The PDK used here is IHP SG13G2 with a modified .lib file: the timing, capacitance and power values were changed, while the .lef, .gds and wire RC files are unchanged. All results below are for the modified .lib, and differ from what the original PDK gives.

`src/rtl/hazard_control_unit_pkg.sv`:
```
// Shared types for the hazard control unit: the control bundle driven into the
// pipeline register bank, the FSM state encodings and the register-index width.
package hazard_control_unit_pkg;

    localparam int REG_ADDR_W = 5;
    localparam int EXCPT_W    = 3;

    // Stall/flush bundle consumed by the IF/ID, ID/EX, EX/MEM and MEM/WB registers.
    typedef struct packed {
        logic stall;
        logic stall_mul;
        logic takebranch;
        logic dcache_stall;
        logic load_use_stall;
    } control_signals_t;

    localparam control_signals_t CTRL_NONE = '0;

    typedef enum logic {
        MUL_IDLE = 1'b0,
        MUL_BUSY = 1'b1
    } mul_state_e;

    typedef enum logic {
        DC_IDLE = 1'b0,
        DC_WAIT = 1'b1
    } dc_state_e;

    // True when an ID source operand is actually read and names the given EX destination.
    function automatic logic src_matches(input logic                  use_src,
                                         input logic [REG_ADDR_W-1:0] src,
                                         input logic [REG_ADDR_W-1:0] dst);
        return use_src && (src == dst);
    endfunction

endpackage

```
`src/rtl/hcu_load_use_detect.sv`:
```
// Load-use comparator: flags an ID instruction that needs the result of a load
// still sitting in EX. x0 is never a real dependency.
module hcu_load_use_detect
    import hazard_control_unit_pkg::*;
(
    input  logic [REG_ADDR_W-1:0] id_rs1,
    input  logic [REG_ADDR_W-1:0] id_rs2,
    input  logic                  id_use_rs1,
    input  logic                  id_use_rs2,
    input  logic [REG_ADDR_W-1:0] ex_rd,
    input  logic                  ex_is_load,
    output logic                  hazard
);

    logic rd_nonzero;

    assign rd_nonzero = (ex_rd != '0);

    // Raw hazard, before suppression by the longer stall sources.
    always_comb begin
        hazard = ex_is_load && rd_nonzero &&
                 (src_matches(id_use_rs1, id_rs1, ex_rd) ||
                  src_matches(id_use_rs2, id_rs2, ex_rd));
    end

endmodule

```
`src/rtl/hazard_control_unit.sv`:
```
// Hazard control unit: merges load-use, multi-cycle MUL, D-cache miss and branch
// flush sources into one control bundle for the pipeline register bank, and
// counts stalled cycles in a saturating perf counter.
module hazard_control_unit
    import hazard_control_unit_pkg::*;
#(
    parameter int MUL_LATENCY = 4,
    parameter int PERF_W      = 32
) (
    input  logic                  clock,
    input  logic                  reset_n,
    input  logic [REG_ADDR_W-1:0] id_rs1,
    input  logic [REG_ADDR_W-1:0] id_rs2,
    input  logic                  id_use_rs1,
    input  logic                  id_use_rs2,
    input  logic [REG_ADDR_W-1:0] ex_rd,
    input  logic                  ex_is_load,
    input  logic                  ex_mul_start,
    input  logic                  ex_branch_taken,
    input  logic                  dcache_miss,
    input  logic                  dcache_fill_done,
    input  logic [EXCPT_W-1:0]    excpt_in,
    output control_signals_t      ctrl_signals,
    output logic                  pc_write_en,
    output logic [PERF_W-1:0]     stall_cycles
);

    // The counter holds MUL_LATENCY-2 at most; stall_mul spans MUL_LATENCY-1 cycles.
    localparam int                CNT_W        = (MUL_LATENCY > 2) ? $clog2(MUL_LATENCY - 1) : 1;
    localparam logic [CNT_W-1:0]  MUL_CNT_INIT = CNT_W'(MUL_LATENCY - 2);

    mul_state_e       mul_state, mul_state_next;
    logic [CNT_W-1:0] mul_cnt, mul_cnt_next;
    dc_state_e        dc_state, dc_state_next;
    logic             pending_branch, pending_branch_next;

    logic load_use_raw;
    logic excpt_active;
    logic stall_mul_int;
    logic dcache_stall_int;
    logic load_use_int;
    logic stall_int;
    logic takebranch_int;

    hcu_load_use_detect u_load_use (
        .id_rs1     (id_rs1),
        .id_rs2     (id_rs2),
        .id_use_rs1 (id_use_rs1),
        .id_use_rs2 (id_use_rs2),
        .ex_rd      (ex_rd),
        .ex_is_load (ex_is_load),
        .hazard     (load_use_raw)
    );

    assign excpt_active  = (excpt_in != '0);
    assign stall_mul_int = (mul_state == MUL_BUSY);

    // MUL occupancy FSM: next state and countdown; an exception aborts the multiply.
    always_comb begin
        // NOTE: every always_comb output gets a default first so no path can infer a latch.
        mul_state_next = mul_state;
        mul_cnt_next   = mul_cnt;
        if (excpt_active) begin
            mul_state_next = MUL_IDLE;
            mul_cnt_next   = '0;
        end else begin
            unique case (mul_state)
                MUL_IDLE: begin
                    if (ex_mul_start) begin
                        mul_state_next = MUL_BUSY;
                        mul_cnt_next   = MUL_CNT_INIT;
                    end
                end
                MUL_BUSY: begin
                    if (mul_cnt == '0) begin
                        mul_state_next = MUL_IDLE;
                    end else begin
                        mul_cnt_next = mul_cnt - CNT_W'(1);
                    end
                end
                default: mul_state_next = MUL_IDLE;
            endcase
        end
    end

    // D-cache wait FSM: stalls combinationally on a miss and releases on fill_done.
    // Exceptions do not touch it, so an outstanding refill always drains.
    always_comb begin
        dc_state_next    = dc_state;
        dcache_stall_int = 1'b0;
        unique case (dc_state)
            DC_IDLE: begin
                // A miss that fills in the same cycle behaves as a hit.
                if (dcache_miss && !dcache_fill_done) begin
                    dc_state_next    = DC_WAIT;
                    dcache_stall_int = 1'b1;
                end
            end
            DC_WAIT: begin
                if (dcache_fill_done) begin
                    dc_state_next = DC_IDLE;
                end else begin
                    dcache_stall_int = 1'b1;
                end
            end
            default: dc_state_next = DC_IDLE;
        endcase
    end

    // Stall merge and branch release; load-use is hidden behind the longer stalls.
    always_comb begin
        load_use_int   = load_use_raw && !stall_mul_int && !dcache_stall_int;
        stall_int      = stall_mul_int || dcache_stall_int || load_use_int;
        takebranch_int = (ex_branch_taken || pending_branch) && !stall_int;
    end

    // Pending-branch latch: remembers a taken branch that arrived during a stall.
    always_comb begin
        pending_branch_next = pending_branch;
        if (excpt_active) begin
            pending_branch_next = 1'b0;
        end else if (takebranch_int) begin
            pending_branch_next = 1'b0;
        end else if (ex_branch_taken && stall_int) begin
            pending_branch_next = 1'b1;
        end
    end

    // Output bundle: quiet during reset, fully suppressed during an exception.
    always_comb begin
        ctrl_signals = CTRL_NONE;
        pc_write_en  = 1'b1;
        if (reset_n) begin
            if (excpt_active) begin
                pc_write_en = 1'b0;
            end else begin
                ctrl_signals.stall          = stall_int;
                ctrl_signals.stall_mul      = stall_mul_int;
                ctrl_signals.takebranch     = takebranch_int;
                ctrl_signals.dcache_stall   = dcache_stall_int;
                ctrl_signals.load_use_stall = load_use_int;
                pc_write_en                 = !stall_int;
            end
        end
    end

    // State registers for both FSMs and the pending-branch latch.
    always_ff @(posedge clock or negedge reset_n) begin
        if (!reset_n) begin
            mul_state      <= MUL_IDLE;
            mul_cnt        <= '0;
            dc_state       <= DC_IDLE;
            pending_branch <= 1'b0;
        end else begin
            // NOTE: sequential state uses non-blocking assignments so every register samples pre-edge values.
            mul_state      <= mul_state_next;
            mul_cnt        <= mul_cnt_next;
            dc_state       <= dc_state_next;
            pending_branch <= pending_branch_next;
        end
    end

    // Saturating count of cycles in which the consumer sees stall asserted.
    always_ff @(posedge clock or negedge reset_n) begin
        if (!reset_n) begin
            stall_cycles <= '0;
        end else if (ctrl_signals.stall && (stall_cycles != '1)) begin
            stall_cycles <= stall_cycles + PERF_W'(1);
        end
    end

endmodule

```
`config.mk`:
```
export PLATFORM = ihp-sg13g2
export DESIGN_NAME = hazard_control_unit
export DESIGN_NICKNAME = d
export VERILOG_FILES = /design/src/rtl/hazard_control_unit_pkg.sv /design/src/rtl/hcu_load_use_detect.sv /design/src/rtl/hazard_control_unit.sv
export SDC_FILE = /design/constraint.sdc
export NUM_CORES = 1
export LEC_CHECK = 0
export ABC_AREA = 1
export BUFFER_PORTS_ARGS = -buffer_cell sg13g2_buf_2
export CORE_MARGIN = 25
export CORE_UTILIZATION = 43
export DETAILED_ROUTE_END_ITERATION = 10
export HOLD_SLACK_MARGIN = 0.02
export LIB_FILES = /design/modified/sg13g2_stdcell_typ_1p20V_25C.lib
export PLACE_DENSITY_LB_ADDON = 0.15
export SLEW_MARGIN = 20
export SYNTH_ARGS = -nofsm -noshare
export SYNTH_HDL_FRONTEND = slang
export SYNTH_HIERARCHICAL = 1
export SYNTH_SLANG_ARGS = --single-unit
```
`constraint.sdc`:
```
create_clock -name clock -period 6.4 [get_ports clock]
set_clock_uncertainty 0.1 [all_clocks]
set_input_delay 0.32 -clock clock [delete_from_list [all_inputs] [get_ports clock]]
set_output_delay 0.32 -clock clock [all_outputs]
set_load 0.03 [all_outputs]
```
`ihp-sg13g2_excerpts/config.mk`:
```
# Excerpt of ihp-sg13g2/config.mk
# A value set with ?= is a default, which the design's own settings replace.
export DONT_USE_CELLS += \
sg13g2_lgcp_1 \
sg13g2_sighold \
sg13g2_slgcp_1 \
sg13g2_dfrbp_2
export CORE_MARGIN ?= 17.5
export PLACE_DENSITY ?= 0.65
export MIN_ROUTING_LAYER    ?= Metal2
export MAX_ROUTING_LAYER    ?= Metal5
```
`ihp-sg13g2_excerpts/tech.lef`:
```
# Excerpt of ihp-sg13g2/lef/sg13g2_tech.lef
LAYER Metal1
  TYPE ROUTING ;
  DIRECTION HORIZONTAL ;
  PITCH 0.42 ;
  WIDTH 0.16 ;
END Metal1
LAYER Metal2
  TYPE ROUTING ;
  DIRECTION VERTICAL ;
  PITCH 0.48 ;
  WIDTH 0.20 ;
END Metal2
LAYER Metal3
  TYPE ROUTING ;
  DIRECTION HORIZONTAL ;
  PITCH 0.42 ;
  WIDTH 0.20 ;
END Metal3
LAYER Metal4
  TYPE ROUTING ;
  DIRECTION VERTICAL ;
  PITCH 0.48 ;
  WIDTH 0.20 ;
END Metal4
LAYER Metal5
  TYPE ROUTING ;
  DIRECTION HORIZONTAL ;
  PITCH 0.42 ;
  WIDTH 0.20 ;
END Metal5
# Excerpt of ihp-sg13g2/lef/sg13g2_stdcell.lef
SITE CoreSite
  CLASS CORE ;
  SIZE 0.48 BY 3.78 ;
END CoreSite
```
`ihp-sg13g2_excerpts/setRC.tcl`:
```
# Excerpt of ihp-sg13g2/setRC.tcl
# kohm/um and pF/um, for estimates until the routed wires are extracted.
set_layer_rc -layer Metal2 -resistance 2.53519E-03 -capacitance 1.69121E-04
set_layer_rc -layer Metal3 -resistance 1.54329E-03 -capacitance 1.82832E-04
set_layer_rc -layer Metal4 -resistance 6.31424E-04 -capacitance 1.66454E-04
set_layer_rc -layer Metal5 -resistance 6.84051E-04 -capacitance 8.57431E-05
set_wire_rc -signal -resistance 2.07259E-03 -capacitance 1.73072E-04
set_wire_rc -clock -resistance 2.48603E-03 -capacitance 1.44812E-04
```
`ihp-sg13g2_excerpts/modified/cells.lib`:
```
/* modified .lib: these are not the original PDK's values */
/* An excerpt, not the whole library; the values are the modified ones that the flow read. It holds,
   for a selection of cell families, the type with the most total area after synthesis (run 1). It
   also covers part of the worst setup path after synthesis (run 1). Some of that path's arcs have
   their delay table, with only the index points near the path's slews and loads. Where several
   tables fit an arc's edges, the slowest sets its delay; tables that set no delay on this path are
   left out. Further tables are examples, with their first few index points only. Other cells,
   attributes and tables are omitted. */
/* /design/modified/sg13g2_stdcell_typ_1p20V_25C.lib (modified) */
library (sg13g2_stdcell_typ_1p20V_25C) {
  delay_model : table_lookup;
  capacitive_load_unit (1,pf);
  leakage_power_unit : "1pW";
  time_unit : "1ns";
  voltage_unit : "1V";
  nom_voltage : 1.2;
  power_lut_template (POWER_7x7ds1) {
    variable_1 : input_transition_time;
    variable_2 : total_output_net_capacitance;
  }
  lu_table_template (TIMING_DELAY_7x7ds1) {
    variable_1 : input_net_transition;
    variable_2 : total_output_net_capacitance;
  }
  power_lut_template (passive_POWER_7x1ds1) {
    variable_1 : input_transition_time;
  }
  cell (sg13g2_a21oi_1) {
    area : 9.072;
    cell_leakage_power : 307.943;
    pin (Y) {
      direction : "output";
      function : "!((A1*A2)+B1)";
      max_capacitance : 0.3;
      timing () {
        related_pin : "A1";
        timing_sense : negative_unate;
        timing_type : combinational;
        cell_rise (TIMING_DELAY_7x7ds1) {
          index_1 ("0.0186, 0.0966");
          index_2 ("0.001, 0.0234");
          values ( \
            "0.0567613, 0.216231", \
            "0.0879038, 0.255506" \
          );
        }
      }
    }
    pin (A1) {
      direction : "input";
      capacitance : 0.0020796;
      rise_capacitance : 0.00206028;
      fall_capacitance : 0.00209892;
    }
    pin (A2) {
      direction : "input";
      capacitance : 0.00210415;
      rise_capacitance : 0.00213612;
      fall_capacitance : 0.00207218;
    }
    pin (B1) {
      direction : "input";
      capacitance : 0.00198602;
      rise_capacitance : 0.00203467;
      fall_capacitance : 0.00193738;
    }
  }
  cell (sg13g2_and2_1) {
    area : 9.072;
    cell_leakage_power : 334.392;
    pin (X) {
      direction : "output";
      function : "(A*B)";
      max_capacitance : 0.3;
      timing () {
        related_pin : "A";
        timing_sense : positive_unate;
        timing_type : combinational;
        cell_rise (TIMING_DELAY_7x7ds1) {
          index_1 ("0.0186, 0.0966");
          index_2 ("0.001, 0.0234");
          values ( \
            "0.0822089, 0.167502", \
            "0.122124, 0.208624" \
          );
        }
      }
    }
    pin (A) {
      direction : "input";
      capacitance : 0.00203405;
      rise_capacitance : 0.0020355;
      fall_capacitance : 0.00203259;
    }
    pin (B) {
      direction : "input";
      capacitance : 0.0020289;
      rise_capacitance : 0.0020716;
      fall_capacitance : 0.00198619;
    }
  }
  cell (sg13g2_buf_8) {
    area : 23.5872;
    cell_leakage_power : 1066.74;
    pin (X) {
      direction : "output";
      function : "A";
      max_capacitance : 2.4;
      timing () {
        related_pin : "A";
        timing_sense : positive_unate;
        timing_type : combinational;
        cell_rise (TIMING_DELAY_7x7ds1) {
          index_1 ("0.0186, 0.0966");
          index_2 ("0.001, 0.1872");
          values ( \
            "0.0575465, 0.132572", \
            "0.0964889, 0.172726" \
          );
        }
      }
    }
    pin (A) {
      direction : "input";
      capacitance : 0.00890841;
      rise_capacitance : 0.0090572;
      fall_capacitance : 0.00875963;
    }
  }
  cell (sg13g2_dfrbpq_1) {
    area : 48.9888;
    cell_leakage_power : 663.671;
    pin (Q) {
      direction : "output";
      function : "IQ";
      max_capacitance : 0.3;
      timing () {
        related_pin : "CLK";
        timing_sense : non_unate;
        timing_type : rising_edge;
        cell_rise (TIMING_DELAY_7x7ds1) {
          index_1 ("0.0186, 0.0966, 0.174");
          index_2 ("0.0234, 0.039, 0.0648");
          values ( \
            "0.288023, 0.344334, 0.437765", \
            "0.337613, 0.394074, 0.48704", \
            "0.370825, 0.427272, 0.520224" \
          );
        }
      }
    }
    pin (CLK) {
      direction : "input";
      capacitance : 0.00285277;
      rise_capacitance : 0.00305843;
      fall_capacitance : 0.00261283;
      internal_power () {
        rise_power (passive_POWER_7x1ds1) {
          index_1 ("0.0186, 0.0966, 0.174");
          values ( \
            "0.00740136, 0.00714254, 0.00716022" \
          );
        }
      }
    }
    pin (D) {
      direction : "input";
      capacitance : 0.00146221;
      rise_capacitance : 0.00145182;
      fall_capacitance : 0.00147261;
    }
    pin (RESET_B) {
      direction : "input";
      capacitance : 0.00523926;
      rise_capacitance : 0.00524949;
      fall_capacitance : 0.00523073;
    }
    ff (IQ,IQN) {
      clear : "RESET_B'";
      clocked_on : "CLK";
      next_state : "D";
    }
  }
  cell (sg13g2_inv_1) {
    area : 5.4432;
    cell_leakage_power : 107.735;
    pin (Y) {
      direction : "output";
      function : "!(A)";
      max_capacitance : 0.3;
      timing () {
        related_pin : "A";
        timing_sense : negative_unate;
        timing_type : combinational;
        cell_rise (TIMING_DELAY_7x7ds1) {
          index_1 ("0.0186, 0.0966, 0.174");
          index_2 ("0.001, 0.0234");
          values ( \
            "0.0302301, 0.124798", \
            "0.0585551, 0.187247", \
            "0.0727052, 0.236714" \
          );
        }
      }
    }
    pin (A) {
      direction : "input";
      capacitance : 0.00295347;
      rise_capacitance : 0.00300678;
      fall_capacitance : 0.00290018;
    }
  }
  cell (sg13g2_nand2_1) {
    area : 7.2576;
    cell_leakage_power : 162.491;
    pin (Y) {
      direction : "output";
      function : "!(A*B)";
      max_capacitance : 0.3;
      internal_power () {
        related_pin : "B";
        rise_power (POWER_7x7ds1) {
          index_1 ("0.0186, 0.0966, 0.174");
          index_2 ("0.001, 0.0234");
          values ( \
            "0.00174552, 0.00187754", \
            "0.00160901, 0.00175573", \
            "0.00171311, 0.00170054" \
          );
        }
      }
    }
    pin (A) {
      direction : "input";
      capacitance : 0.00251076;
      rise_capacitance : 0.00254705;
      fall_capacitance : 0.00247447;
    }
    pin (B) {
      direction : "input";
      capacitance : 0.00259096;
      rise_capacitance : 0.00269355;
      fall_capacitance : 0.00248837;
    }
  }
  cell (sg13g2_nand2_2) {
    area : 10.8864;
    pin (Y) {
      direction : "output";
      function : "!(A*B)";
      max_capacitance : 0.6;
      timing () {
        related_pin : "A";
        timing_sense : negative_unate;
        timing_type : combinational;
        cell_rise (TIMING_DELAY_7x7ds1) {
          index_1 ("0.0186, 0.0966");
          index_2 ("0.001, 0.0468, 0.078");
          values ( \
            "0.0226937, 0.0962293, 0.144373", \
            "0.0432588, 0.143581, 0.193395" \
          );
        }
      }
    }
    pin (A) {
      direction : "input";
      capacitance : 0.00486471;
      rise_capacitance : 0.00494527;
      fall_capacitance : 0.00478416;
    }
    pin (B) {
      direction : "input";
      capacitance : 0.00497042;
      rise_capacitance : 0.00517851;
      fall_capacitance : 0.00476234;
    }
  }
  cell (sg13g2_nor2_1) {
    area : 7.2576;
    cell_leakage_power : 154.238;
    pin (Y) {
      direction : "output";
      function : "!(A+B)";
      max_capacitance : 0.3;
    }
    pin (A) {
      direction : "input";
      capacitance : 0.0022197;
      rise_capacitance : 0.00219889;
      fall_capacitance : 0.0022405;
    }
    pin (B) {
      direction : "input";
      capacitance : 0.00213091;
      rise_capacitance : 0.00218472;
      fall_capacitance : 0.0020771;
    }
  }
  cell (sg13g2_nor2b_2) {
    area : 12.7008;
    pin (Y) {
      direction : "output";
      function : "!(A+!B_N)";
      max_capacitance : 0.6;
      timing () {
        related_pin : "A";
        timing_sense : negative_unate;
        timing_type : combinational;
        cell_rise (TIMING_DELAY_7x7ds1) {
          index_1 ("0.0966, 0.174");
          index_2 ("0.001, 0.0468");
          values ( \
            "0.0923495, 0.364037", \
            "0.111066, 0.42448" \
          );
        }
      }
    }
    pin (A) {
      direction : "input";
      capacitance : 0.0041403;
      rise_capacitance : 0.00425443;
      fall_capacitance : 0.00402619;
    }
    pin (B_N) {
      direction : "input";
      capacitance : 0.00195674;
      rise_capacitance : 0.00198926;
      fall_capacitance : 0.00192422;
    }
  }
  cell (sg13g2_o21ai_1) {
    area : 9.072;
    cell_leakage_power : 240.616;
    pin (Y) {
      direction : "output";
      function : "!((A1+A2)*B1)";
      max_capacitance : 0.3;
      timing () {
        related_pin : "A1";
        timing_sense : negative_unate;
        timing_type : combinational;
        cell_rise (TIMING_DELAY_7x7ds1) {
          index_1 ("0.0186, 0.0966, 0.174");
          index_2 ("0.001, 0.0234");
          values ( \
            "0.0922413, 0.308605", \
            "0.131581, 0.353324", \
            "0.15716, 0.391596" \
          );
        }
      }
      internal_power () {
        related_pin : "B1";
        rise_power (POWER_7x7ds1) {
          index_1 ("0.0186, 0.0966");
          index_2 ("0.001, 0.0234");
          values ( \
            "0.00189875, 0.00247455", \
            "0.0017268, 0.00220992" \
          );
        }
      }
    }
    pin (A1) {
      direction : "input";
      capacitance : 0.00246123;
      rise_capacitance : 0.00252885;
      fall_capacitance : 0.00239361;
    }
    pin (A2) {
      direction : "input";
      capacitance : 0.00243864;
      rise_capacitance : 0.0025751;
      fall_capacitance : 0.00230217;
    }
    pin (B1) {
      direction : "input";
      capacitance : 0.00234303;
      rise_capacitance : 0.00240872;
      fall_capacitance : 0.00227734;
    }
  }
  cell (sg13g2_xnor2_1) {
    area : 14.5152;
    cell_leakage_power : 282.412;
    pin (Y) {
      direction : "output";
      function : "!(A^B)";
      max_capacitance : 0.3;
      timing () {
        related_pin : "B";
        timing_sense : positive_unate;
        timing_type : combinational;
        when : "A";
        cell_rise (TIMING_DELAY_7x7ds1) {
          index_1 ("0.0186, 0.0966");
          index_2 ("0.001, 0.0234, 0.039");
          values ( \
            "0.0925778, 0.183459, 0.241677", \
            "0.13645, 0.22938, 0.28814" \
          );
        }
      }
    }
    pin (A) {
      direction : "input";
      capacitance : 0.00444121;
      rise_capacitance : 0.00446743;
      fall_capacitance : 0.00441499;
    }
    pin (B) {
      direction : "input";
      capacitance : 0.00401976;
      rise_capacitance : 0.00403659;
      fall_capacitance : 0.00400294;
    }
  }
}
```
# results with the modified .lib
* After elaboration in Yosys (flattened, before gate mapping)
Index checks and enable logic that the tools add are counted.
** Operators by class
- Add/sub/neg operators :: 2
- Equality and inequality tests :: 5
- Mux-type cells :: 18
- Bitwise gates (word level) :: 2
- Reductions and logical operators :: 23
** Operators with widths (number)
- adder 32 x 1 -> 32 bit (second input constant) :: 1
- != test 32 bit (second input constant) :: 1
- equality test 5 bit :: 2
- logical AND 1 bit :: 10
- 2-to-1 mux 1 bit :: 10
- 2-to-1 mux 5 bit :: 2
- 2-to-1 mux 2 bit :: 3
- != test 3 bit (second input constant) :: 2
- nonzero test 3 bit :: 2
- nonzero test 5 bit :: 1
- zero test 1 bit :: 4
- logical OR 1 bit :: 4
- one-hot mux 1 bit (2 select lines) :: 2
- one-hot mux 2 bit (2 select lines) :: 1
- zero test 2 bit :: 1
- NOT 1 bit :: 2
- AND reduction 2 bit :: 1
- subtractor 2 x 1 -> 2 bit (second input constant) :: 1
** Word-level totals
- Flip-flop bits (word level) :: 37
- Input bits :: 27
- Output and inout port bits :: 38
- Word-level logic and storage cells :: 55

* Depth between registers and ports, before layout
Gate-level depths: netlist (run 1).
- Depth after elaboration :: 12
- Gate-level depth with buffers :: 19
- Gate-level depth less buffers :: 17

* By module
Netlist (run 1), hierarchy kept.
** By module, submodules not included
- hazard_control_unit :: times used 1, cells each 231, area each 3601.6 um2, sequential area each 1812.6 um2
- hcu_load_use_detect :: times used 1, cells each 40, area each 362.9 um2, sequential area each 0.0 um2

* Least setup slack after synthesis (run 1)
OpenSTA, ideal clock, no wires.
- Path kind :: register to register
- Start :: reg stall_cycles[0]
- End :: reg stall_cycles[0]
- Setup time :: 0.181 ns
- Data arrival time :: 3.100 ns
- Data required time :: 6.119 ns
- Path slack :: 3.020 ns
- Stages on the path, launching flop included :: 19
- Buffers on the path :: 3
- Clock period less this slack :: 3.380 ns
- Path through :: dfrbpq_1 -> nand3_1 -> nor2_2 -> nand4_1 -> nor2b_2 -> nand4_1 -> nor2_2 -> nand4_1 -> nor2_2 -> nand4_1 -> nor2_2 -> nand4_1 -> nor2_2 -> nand3_1 -> buf_4 -> nand2_2 -> buf_8 -> buf_8 -> xnor2_1
** On the way
- Cells in the longest elaborated chain, start to end :: 2
- Elaborated cells on any way between the ends :: 3
- Those cells by class :: add/sub (1); eq/ne (1); reduce/logical (1)
** Ends and longest elaborated chain
- from (decl) :: line hazard_control_unit.sv:25 : output logic [PERF_W-1:0] stall_cycles
- from (signal assigned) :: line hazard_control_unit.sv:168 : stall_cycles <= stall_cycles + PERF_W'(1);
- parallel branches: the longest is 2 deep, another holds adder 32 x 1 -> 32 bit
Parallel ways; which one is timed is not known.
A chain may end at the register's enable or synchronous reset.

* Final worst setup path (run 1)
- Start :: reg stall_cycles[0]
- End :: reg stall_cycles[18]
Same word-level chain as after synthesis.

* Cells and area after synthesis (run 1), for the excerpt's cell types
** Instances and area
- dfrbpq_1 :: number 37, area of all instances 1812.6 um2
- nand2_1 :: number 57, area of all instances 413.7 um2
- o21ai_1 :: number 27, area of all instances 244.9 um2
- xnor2_1 :: number 16, area of all instances 232.2 um2
- inv_1 :: number 32, area of all instances 174.2 um2
- a21oi_1 :: number 14, area of all instances 127.0 um2
- buf_8 :: number 5, area of all instances 117.9 um2
- nor2_1 :: number 10, area of all instances 72.6 um2
- nand2_2 :: number 4, area of all instances 43.5 um2
- nor2b_2 :: number 1, area of all instances 12.7 um2
- and2_1 :: number 1, area of all instances 9.1 um2
- other types (13) :: number 67, area of all instances 704.0 um2
- total :: number 271, area of all instances 3964.5 um2

* Cell delays on the worst setup path before layout (run 1)
OpenSTA, ideal clock, no wires.
** Start of the path
- Path kind :: register to register
- Launch clock arrival :: 0.0000 ns
** Arcs
- dfrbpq_1 :: arc CLK to Q, edge in and out rise to rise, input slew 0.0000 ns, fanout 5, output load 0.0435 pF, cell delay 0.3489 ns, output arrival 0.3489 ns
- nand3_1 :: arc A to Y, edge in and out rise to fall, input slew 0.2389 ns, fanout 4, output load 0.0134 pF, cell delay 0.2174 ns, output arrival 0.5663 ns
- nor2_2 :: arc B to Y, edge in and out fall to rise, input slew 0.1824 ns, fanout 3, output load 0.0086 pF, cell delay 0.1752 ns, output arrival 0.7414 ns
- nand4_1 :: arc A to Y, edge in and out rise to fall, input slew 0.1450 ns, fanout 2, output load 0.0063 pF, cell delay 0.1562 ns, output arrival 0.8977 ns
- nor2b_2 :: arc A to Y, edge in and out fall to rise, input slew 0.1462 ns, fanout 4, output load 0.0112 pF, cell delay 0.1711 ns, output arrival 1.0688 ns
- nand4_1 :: arc A to Y, edge in and out rise to fall, input slew 0.1508 ns, fanout 2, output load 0.0080 pF, cell delay 0.1748 ns, output arrival 1.2436 ns
- nor2_2 :: arc B to Y, edge in and out fall to rise, input slew 0.1653 ns, fanout 3, output load 0.0091 pF, cell delay 0.1732 ns, output arrival 1.4168 ns
- nand4_1 :: arc A to Y, edge in and out rise to fall, input slew 0.1434 ns, fanout 2, output load 0.0080 pF, cell delay 0.1724 ns, output arrival 1.5892 ns
- nor2_2 :: arc B to Y, edge in and out fall to rise, input slew 0.1653 ns, fanout 3, output load 0.0086 pF, cell delay 0.1692 ns, output arrival 1.7585 ns
- nand4_1 :: arc A to Y, edge in and out rise to fall, input slew 0.1399 ns, fanout 3, output load 0.0101 pF, cell delay 0.1912 ns, output arrival 1.9497 ns
- nor2_2 :: arc B to Y, edge in and out fall to rise, input slew 0.1874 ns, fanout 4, output load 0.0121 pF, cell delay 0.2052 ns, output arrival 2.1549 ns
- nand4_1 :: arc A to Y, edge in and out rise to fall, input slew 0.1713 ns, fanout 3, output load 0.0100 pF, cell delay 0.2020 ns, output arrival 2.3569 ns
- nor2_2 :: arc B to Y, edge in and out fall to rise, input slew 0.1876 ns, fanout 4, output load 0.0096 pF, cell delay 0.1849 ns, output arrival 2.5418 ns
- nand3_1 :: arc A to Y, edge in and out rise to fall, input slew 0.1536 ns, fanout 1, output load 0.0037 pF, cell delay 0.1118 ns, output arrival 2.6536 ns
- buf_4 :: arc A to X, edge in and out fall to fall, input slew 0.0864 ns, fanout 9, output load 0.0234 pF, cell delay 0.1140 ns, output arrival 2.7676 ns
- nand2_2 :: arc A to Y, edge in and out fall to rise, input slew 0.0358 ns, fanout 2, output load 0.0121 pF, cell delay 0.0464 ns, output arrival 2.8140 ns
- buf_8 :: arc A to X, edge in and out rise to rise, input slew 0.0737 ns, fanout 10, output load 0.0515 pF, cell delay 0.1056 ns, output arrival 2.9197 ns
- buf_8 :: arc A to X, edge in and out rise to rise, input slew 0.0421 ns, fanout 10, output load 0.0270 pF, cell delay 0.0798 ns, output arrival 2.9995 ns
- xnor2_1 :: arc B to Y, edge in and out rise to rise, input slew 0.0288 ns, fanout 1, output load 0.0014 pF, cell delay 0.1002 ns, output arrival 3.0997 ns
** At the end point
- Data arrival time :: 3.0997 ns
- Data required time :: 6.1194 ns
- Path slack :: 3.0197 ns

# results with the modified .lib
==> flow_summary.ini, run 1 <==
[cells_and_area]
final_common_cell = buf_2
multi_input_area_mm2 = 0.00180
syn_to_final_growth_pct = 17.4
ff_latch_area_mm2 = 0.00181
layout_common_cells = buf_2 (64), nand2_1 (57), dfrbpq_1 (37), inv_1 (35), o21ai_1 (27)
nets = 380
drive_gt1_share_pct = 25.1
diodes = 0
nFillCells = 565
final_cells = 354

[critical_path]
path_cells = nand3_1 -> nor2_2 -> nand4_1 -> nor2b_2 -> nand4_1 -> nor2_2 -> nand4_1 -> nor2_2 -> nand4_1 -> nor2_2 -> nand4_1 -> nor2_2 -> nand3_1 -> nand2_2 -> buf_1 -> buf_1 -> buf_1 -> nand2_1 -> o21ai_1
cp_slowest_cell = dfrbpq_1
crit_fanout = 8
critPathLaunchType = flip-flop
r2r-start = stall_cycles[0]$_DFFE_PN0P_
rr_worst_depth = 19
arrival_ns = 3.86
rr_endpoint = stall_cycles[18]$_DFFE_PN0P_
end_kind = flip-flop
required_ns = 6.35
r2r_slack_ns = 2.49
max_stage_delay_ns = 0.30
crit_type = flip-flop to flip-flop

[drt]
drt-total-wl_um = 7730
first_pass_iters = 4
drt-wirelength-per-cell_um = 21.8
vias_per_cell = 5.33
drc = 0
postRouteAntennaNets = 0
drt_iter0_drc = 143
num_vias = 1888

[worst_hold_path]
whs_endpoint = dc_state$_DFF_PN0_
hold_start = dcache_fill_done
hold_path_depth = 2
hp-class = input port to flip-flop

[die]
initial_utilization_pct = 43.9
rows = 25
fp.dieArea_mm2 = 0.0213
io_pins = 65
die_width_um = 146
nWellTaps = 0
die_h_um = 146
core_mm2 = 0.00903

[placement]
place.detailed.hpwl_um = 6400
io_buffers = 64
placedCellCount = 342
place_congestion = 0.533
pre_cts_ws_ns = 2.48

[power_and_ir_drop]
powerDensity_mw_per_mm2 = 79.6
irDropWorstVdd_v = 0.000621
fin_total_pwr_w = 0.000370
p_leak_nw = 559

[yosys]
yosys.area.top_type = dfrbpq_1
synth_cell_types = 24
synthCells = 271
syn_nets = 298
synth_area_leaders = dfrbpq_1 (46%), nand2_1 (10%), o21ai_1 (6.2%)
synth_area_mm2 = 0.00396
synth_seq_area_share_pct = 45.7
synth_area_per_cell_um2 = 14.6
yosys_register_bits = 37
synth_top_area_share_pct = 45.7
ys_warn_count = 4

[timing]
rsz0062_at_grt = false
hold_viol_final = 0
fin_tns_setup_ns = 0
worstMarginPinSlew_ns = 0.518
period_needed_ns = 3.91
fmax_ghz = 0.256
finalCritPeriodShare_pct = 61.1
slew_viol_final = 0
maxSlewHeadroom_pct = 79.3
setup_viol = 0
fanout_violations = 0
setup_slack_ns = 2.49

[cts]
clockBufferDepth = 2
postCtsSetupBuffers = 0
cts_tree = done
cts_resized = 0
cts.sinks = 37
cts-root-buf = buf_4
clk_pin_slew_ns = 0.04
cts_hold_buf = 0
cts_buffers = 9
htreeDepth = 3
insertion_delay_ns = 0.23

[global_routing]
grt_first_pass_wirelength_um = 12100
track_usage_pct = 5.13
antenna_found_initial = 0
grt.overflow.total = 0
grt_pass1_vias = 1952
grt_max_degree = 9

[outcome]
status = finished, final reports clean

[job]
maxCapViolCount = 0
[per-stage QoR]
step,utilization (%),hold WS (ns),instance area [um^2]
finish,51.6,0.176,4650
global placement,49.9,0.270,4510
global route,51.6,0.178,4650
CTS,51.6,0.161,4650
detailed placement,49.9,0.275,4510
floorplan,-,0.246,3960
[layout make-up]
type,count,area share [%]
flip-flops and latches,37,38.9
multi-input cells,191,38.6
inverters,37,4.76
repair buffers,77,14.5
clock buffers,9,2.81
clock inverters,3,0.351
[state kept, by name (all words and copies together), names as in the netlist]
register,cells
stall_cycles,32
mul_cnt,2
dc_state,1
mul_state,1
pending_branch,1
[metal layers]
layer   GRT usage (%)  up-vias  routed length (um)
Metal1              -     1074                   -
Metal2           12.7      795                4030
Metal3           8.29       19                3610
Metal4              0        0                  86
Metal5              0        -                   0
[power breakdown]
group | internal [W] | switching [W] | total [W]
registers | 0.000216 | 0.00000526 | 0.000222
clock network | 0.0000548 | 0.0000533 | 0.000109
logic | 0.0000175 | 0.0000227 | 0.0000403
[kinds of logic (layout without fill, tap and decap cells)]
group | count (synthesis) | after routing | synth area share (%)
and+or+nand+nor | 126 | 126 | 27.2
buffers and inverters | 43 | 126 | 8.92
AOI/OAI and AO/OA | 42 | 42 | 9.75
DFF | 37 | 37 | 45.7
xor gates and xnor gates | 23 | 23 | 8.42
[cell usage after synthesis (all sizes together)]
| cell | count |
|---|---|
| and2 | 1 |
| o21ai | 27 |
| buf | 6 |
| xor2 | 7 |
| nand2 | 61 |
| nand2b | 10 |
| nand4 | 15 |
| nand3b | 2 |
| nor4 | 1 |
| dfrbpq | 37 |
| nor3 | 2 |
| inv | 37 |
| a21oi | 15 |
| nor2 | 15 |
| xnor2 | 16 |
| nor2b | 6 |
| nand3 | 13 |
[how the worst max path moves through the flow]
stage | start | endpoint | slack (ns) | cells past startpoint
final | stall_cycles[0]$_DFFE_PN0P_ | stall_cycles[18]$_DFFE_PN0P_ | 2.49 | 19
after global routing | stall_cycles[0]$_DFFE_PN0P_ | stall_cycles[18]$_DFFE_PN0P_ | 1.83 | 19
after CTS | stall_cycles[0]$_DFFE_PN0P_ | stall_cycles[15]$_DFFE_PN0P_ | 2.47 | 19
after detailed placement | stall_cycles[0]$_DFFE_PN0P_ | stall_cycles[15]$_DFFE_PN0P_ | 2.48 | 19
after global placement | stall_cycles[0]$_DFFE_PN0P_ | stall_cycles[18]$_DFFE_PN0P_ | 2.71 | 19
after floorplan | stall_cycles[0]$_DFFE_PN0P_ | stall_cycles[0]$_DFFE_PN0P_ | 3.02 | 18
[critical path: cells and delay by family (launching register included)]
family                 cells  cell delay [ns]
AOI/OAI and AO/OA          1             0.06
and+or+nand+nor           15             2.85
DFF                        1             0.30
buffers and inverters      3             0.45
(Power assumes the default switching activity.)
==> run 2, diff against run 1 <==
==> constraint.sdc (replaced) <==
create_clock -name clock -period 3.16 [get_ports clock]
set_clock_uncertainty 0.1 [all_clocks]
set_input_delay 0.158 -clock clock [delete_from_list [all_inputs] [get_ports clock]]
set_output_delay 0.158 -clock clock [all_outputs]
set_load 0.03 [all_outputs]
# results with the modified .lib
==> run 2 against run 1 <==
Die area unchanged. Non-clock buffer count grew 25. Fmax is 28% higher. Sequential share of layout area shrank 2.9 points. Routed wire length rose by 6.3%. Global-route usage up 0.28 points. Sequential cell count unchanged. Largest power group unchanged. Critical endpoint is now stall_cycles[12]$_DFFE_PN0P_. Critical path depth is the same. Core utilization rose by 4.3 points. Largest cell class is now multi-input combinational cells. Sequential power up 100%. Via count increased by 3.9%.
==> flow_summary.ini, run 2 (synthesis gave the netlist of run 1 again) <==
[global_routing]
track_usage_pct = 5.41
grt.overflow.total = 0
grt_first_pass_wirelength_um = 13000
grt_pass1_vias = 2085
grt_max_degree = 9
antenna_found_initial = 0

[cts]
clk_pin_slew_ns = 0.05
cts.sinks = 37
cts_tree = done
insertion_delay_ns = 0.24
htreeDepth = 3
cts_buffers = 9
clockBufferDepth = 2
cts-root-buf = buf_4

[job]
maxCapViolCount = 0

[placement]
place.detailed.hpwl_um = 6540
io_buffers = 64
placedCellCount = 354
place_congestion = 0.520

[timing]
worstMarginPinSlew_ns = 0.256
hold_viol_final = 0
fmax_ghz = 0.327
timing.hold.ws_ns = 0.0546
maxSlewHeadroom_pct = 89.8
rsz0062_at_grt = true
slew_viol_final = 0
finalCritPeriodShare_pct = 96.7
setup_viol = 0
period_needed_ns = 3.06
fanout_violations = 0
fin_tns_setup_ns = 0

[power_and_ir_drop]
irDropWorstVdd_v = 0.00101
p_comb_share_pct = 11.9
p_int_w = 0.000607
p_sw_share_pct = 22.1
fin_total_pwr_w = 0.000779
p_leak_nw = 519
seqPwrFrac_pct = 57.4
pwr-share-clk_pct = 30.6
power.net_switching_w = 0.000172
powerDensity_mw_per_mm2 = 154

[critical_path]
end_kind = flip-flop
arrival_ns = 3.02
crit_type = flip-flop to flip-flop
critPathLaunchType = flip-flop
required_ns = 3.12
crit_fanout = 5

[worst_hold_path]
hp-class = input port to flip-flop

[die]
rows = 25
core_mm2 = 0.00903
initial_utilization_pct = 43.9
io_pins = 65
die_width_um = 146
nWellTaps = 0
fp.dieArea_mm2 = 0.0213
die_h_um = 146

[cells_and_area]
final_common_cell = buf_2
multi_input_area_mm2 = 0.00184
ff_latch_area_mm2 = 0.00182
layout_common_cells = buf_2 (68), nand2_1 (48), inv_1 (34), dfrbpq_1 (34), buf_1 (30)
regMostFlops = stall_cycles
final_cells = 383
postLayoutCoreUtil_pct = 55.9
largest_reg_flops = 32
syn_to_final_growth_pct = 27.3
drive_gt1_share_pct = 30.0
nets = 405
diodes = 0
nFillCells = 538
largestRegisters = stall_cycles x32, mul_cnt x2

[drt]
first_pass_iters = 4
drc = 0
num_vias = 1962
drt-wirelength-per-cell_um = 21.4
vias_per_cell = 5.12
drt_iter0_drc = 129
drt-total-wl_um = 8210
postRouteAntennaNets = 0

[outcome]
status = finished, final reports clean
[run 2: changes by cell type in the layout (fill, tap and decap cells not counted), moves of 3 or more]
cell | before | now
buf_1 | 13 | 30
buf_2 | 64 | 68
buf_8 | 0 | 7
dfrbpq_1 | 37 | 34
dfrbpq_2 | 0 | 3
nand2_1 | 57 | 48
nand2_2 | 4 | 13
[run 2: area by class of cell]
type / instances / share of cell area, %
inverter: 37 / 4.42
clock inverter: 3 / 0.324
clock buffer: 13 / 3.16
sequential: 37 / 36.0
timing repair buffer: 102 / 19.6
multi-input combinational: 191 / 36.5
[run 2: what timing repair did]
action | CTS | global route
gates resized for setup | 0 | 26
setup buffers | 7 | 7
hold endpoints to repair | 1 | 0
setup endpoints to repair | 31 | 31
hold buffers | 1 | 0
pin swaps | 3 | 9
[run 2: power by group through the flow]
stage               clock, W  sequential, W  combinational [W]
floorplan                  0       0.000468          0.0000317
global placement           0       0.000452          0.0000894
CTS                 0.000245       0.000447          0.0000916
finish              0.000239       0.000448          0.0000930
detailed placement         0       0.000453          0.0000901
global route        0.000264       0.000448           0.000105
[run 2: worst paths after layout]
path                                                   start                      endpoint  slack [ns]  depth (start not counted)
worst max register to register   stall_cycles[1]$_DFFE_PN0P_  stall_cycles[12]$_DFFE_PN0P_        0.10                         19
max in group asynchronous                            reset_n            dc_state$_DFF_PN0_        2.31                          3
worst min-delay path                            ex_mul_start        mul_cnt[1]$_DFFE_PN0P_        0.05                          3
min in group asynchronous                            reset_n  stall_cycles[14]$_DFFE_PN0P_        0.10                          1
worst min register to register  stall_cycles[31]$_DFFE_PN0P_  stall_cycles[31]$_DFFE_PN0P_        0.30                          1
worst max-delay path             stall_cycles[1]$_DFFE_PN0P_  stall_cycles[12]$_DFFE_PN0P_        0.10                         19
[run 2: per-stage QoR]
step                      area, um^2  worst slack, ns
after floorplan                 3970           -0.137
after global placement          4640           0.0654
after detailed placement        4640           -0.178
after CTS                       4880           0.0270
after global routing            5050           -0.212
final                           5050            0.104
[run 2: layer usage]
layer	up-vias	global-route usage [%]	wire length [um]
Metal2	829	13.6	4560
Metal4	0	0	38
Metal1	1126	-	-
Metal3	7	8.60	3610
Metal5	-	0	0
[run 2: worst max-delay path, cell delays in order (launching register included)]
cell and delay, ns:
dfrbpq_2 0.27, nand3_1 0.12, nor2_2 0.14, nand4_1 0.16, nor2b_2 0.15, nand4_1 0.18, nor2_2 0.16, nand4_1 0.17
nor2_2 0.16, nand4_1 0.13, buf_2 0.12, nor2_2 0.10, nand4_1 0.19, nor2_2 0.17, nand3_1 0.16, nand2_2 0.11
buf_8 0.11, buf_2 0.09, nand2_1 0.05, o21ai_1 0.05
==> run 3, diff against run 2 <==
--- a/config.mk
+++ b/config.mk
@@ -7,8 +7,10 @@
 export LEC_CHECK = 0
 export ABC_AREA = 1
 export BUFFER_PORTS_ARGS = -buffer_cell sg13g2_buf_2
+export CELL_PAD_IN_SITES_DETAIL_PLACEMENT = 0
+export CELL_PAD_IN_SITES_GLOBAL_PLACEMENT = 1
 export CORE_MARGIN = 25
-export CORE_UTILIZATION = 43
+export CORE_UTILIZATION = 37
 export DETAILED_ROUTE_END_ITERATION = 10
 export HOLD_SLACK_MARGIN = 0.02
 export LIB_FILES = /design/modified/sg13g2_stdcell_typ_1p20V_25C.lib
# results with the modified .lib
==> run 3 against run 2 <==
Power increased by 0.27%. Sequential cell count unchanged. Fmax down 2.9%. Worst setup slack got worse by 0.091 ns. Highest routed layer unchanged. Largest power group unchanged. Final area decreased by 0.14%. Sequential power about the same. Critical path depth fell by 1. Sequential share of layout area up 0.052 points. Routed wire length increased by 1.8%. Combinational power increased by 0.4%. Final cell count is 0.26% higher. Core utilization decreased by 6.0 points.
==> flow_summary.ini, run 3 (synthesis gave the netlist of run 1 again) <==
[outcome]
status = finished, final reports clean

[power_and_ir_drop]
p_sw_share_pct = 22.3
p_leak_nw = 654
irDropWorstVdd_v = 0.00140
p_comb_share_pct = 11.9
seqPwrFrac_pct = 57.2
p_int_w = 0.000607
powerDensity_mw_per_mm2 = 155
pwr-share-clk_pct = 30.9
fin_total_pwr_w = 0.000782
power.net_switching_w = 0.000174

[cells_and_area]
syn_to_final_growth_pct = 27.1
largest_reg_flops = 32
final_area_mm2 = 0.00504
postLayoutCoreUtil_pct = 49.9
final_common_cell = buf_2
diodes = 0
nFillCells = 637
final_cells = 384
drive_gt1_share_pct = 27.9
nets = 406
layout_common_cells = buf_2 (67), nand2_1 (52), inv_1 (34), buf_1 (34), dfrbpq_1 (34)
largestRegisters = stall_cycles x32, mul_cnt x2
regMostFlops = stall_cycles

[drt]
route.metal3.wl_um = 4060
first_pass_iters = 4
postRouteAntennaNets = 0
drc = 0
wl_metal4_um = 82
wl_metal2_um = 4220
num_vias = 2029
drt-total-wl_um = 8360
drt-wirelength-per-cell_um = 21.8
vias_per_cell = 5.28
drt_iter0_drc = 107

[critical_path]
crit_fanout = 7
required_ns = 3.13
crit_type = flip-flop to flip-flop
arrival_ns = 3.12
critPathLaunchType = flip-flop
end_kind = flip-flop

[placement]
placedInstanceArea_mm2 = 0.00465
place.detailed.hpwl_um = 6650
io_buffers = 64
pre_cts_ws_ns = 0.00684
placedCellCount = 356
place_congestion = 0.514

[timing]
setup_slack_ns = 0.0130
period_needed_ns = 3.15
rsz0062_at_grt = true
setup_viol = 0
fanout_violations = 0
slew_viol_final = 0
finalCritPeriodShare_pct = 99.6
fmax_ghz = 0.318
hold_viol_final = 0
worstMarginPinSlew_ns = 0.253
maxSlewHeadroom_pct = 89.9

[die]
core_mm2 = 0.0101
rows = 26
fp.dieArea_mm2 = 0.0236
die_h_um = 154
die_width_um = 154
io_pins = 65
nWellTaps = 0
initial_utilization_pct = 39.3

[global_routing]
grt_first_pass_wirelength_um = 13100
grt_pass1_vias = 2108
track_usage_pct = 4.94
antenna_found_initial = 0
grt.overflow.total = 0
grt_max_degree = 9

[worst_hold_path]
hp-class = input port to flip-flop

[cts]
insertion_delay_ns = 0.23
cts_tree = done
clk_pin_slew_ns = 0.05
cts_buffers = 9
cts.sinks = 37
htreeDepth = 3
cts-root-buf = buf_4
clockBufferDepth = 2

[job]
maxCapViolCount = 0
run 3: routing by layer:
metal   vias up  share of wire [%]  track usage (%)
Metal3       18                 49             8.62
Metal2      884                 50             11.4
Metal5        -                  0                0
Metal4        0               0.98                0
Metal1     1127                  -                -
run 3: timing repair:
action | 4_1_cts | 5_1_grt
hold buffers | 1 | 0
setup buffers | 1 | 11
endpoints found under the hold margin | 1 | 0
pin swaps | 0 | 8
gates resized for setup | 0 | 19
setup endpoints to repair | 13 | 31
run 3: critical path: stages (launching register included):
cell and delay (ns):
dfrbpq_2 0.26, nand3_1 0.12, nor2_2 0.17, nand4_1 0.20
nor2b_2 0.17, nand4_1 0.18, nor2_2 0.17, nand4_1 0.16
nor2_2 0.20, nand4_1 0.17, nor2_2 0.14, nand4_1 0.17
nor2_2 0.15, nand3_1 0.15, nand2_2 0.14, buf_8 0.12
buf_1 0.08, buf_1 0.07, o21ai_1 0.06
run 3: power groups by stage:
stage          Sequential (W)  Clock, W  Combinational (W)
2_1_floorplan        0.000468         0          0.0000317
3_3_place_gp         0.000452         0          0.0000898
3_5_place_dp         0.000452         0          0.0000903
4_1_cts              0.000446  0.000246          0.0000918
5_1_grt              0.000447  0.000269           0.000105
6_report             0.000447  0.000241          0.0000934
run 3: worst paths after layout:
path                                              startpoint                      endpoint  slack [ns]  cells after the start
worst max-delay path             stall_cycles[2]$_DFFE_PN0P_   stall_cycles[8]$_DFFE_PN0P_        0.01                     18
worst min-delay path                            ex_mul_start        mul_cnt[1]$_DFFE_PN0P_        0.05                      3
worst max register to register   stall_cycles[2]$_DFFE_PN0P_   stall_cycles[8]$_DFFE_PN0P_        0.01                     18
worst min register to register  stall_cycles[31]$_DFFE_PN0P_  stall_cycles[31]$_DFFE_PN0P_        0.28                      1
max in group asynchronous                            reset_n  stall_cycles[16]$_DFFE_PN0P_        2.27                      3
min in group asynchronous                            reset_n            dc_state$_DFF_PN0_        0.09                      1
run 3: cell type report:
class	instances	area (um^2)	share of cell area (%)
Clock buffer	13	160	3.17
Clock inverter	3	16.3	0.324
Inverter	37	227	4.50
Multi-Input combinational cell	191	1820	36.2
Sequential cell	37	1820	36.1
Timing Repair Buffer	103	994	19.7
run 3: stage by stage:
step,hold WS (ns),setup TNS [ns]
after floorplan,0.175,-3.28
after global placement,0.257,0
after detailed placement,0.270,0
after CTS,0.0437,0
after global routing,0.0461,-9.10
final,0.0497,0
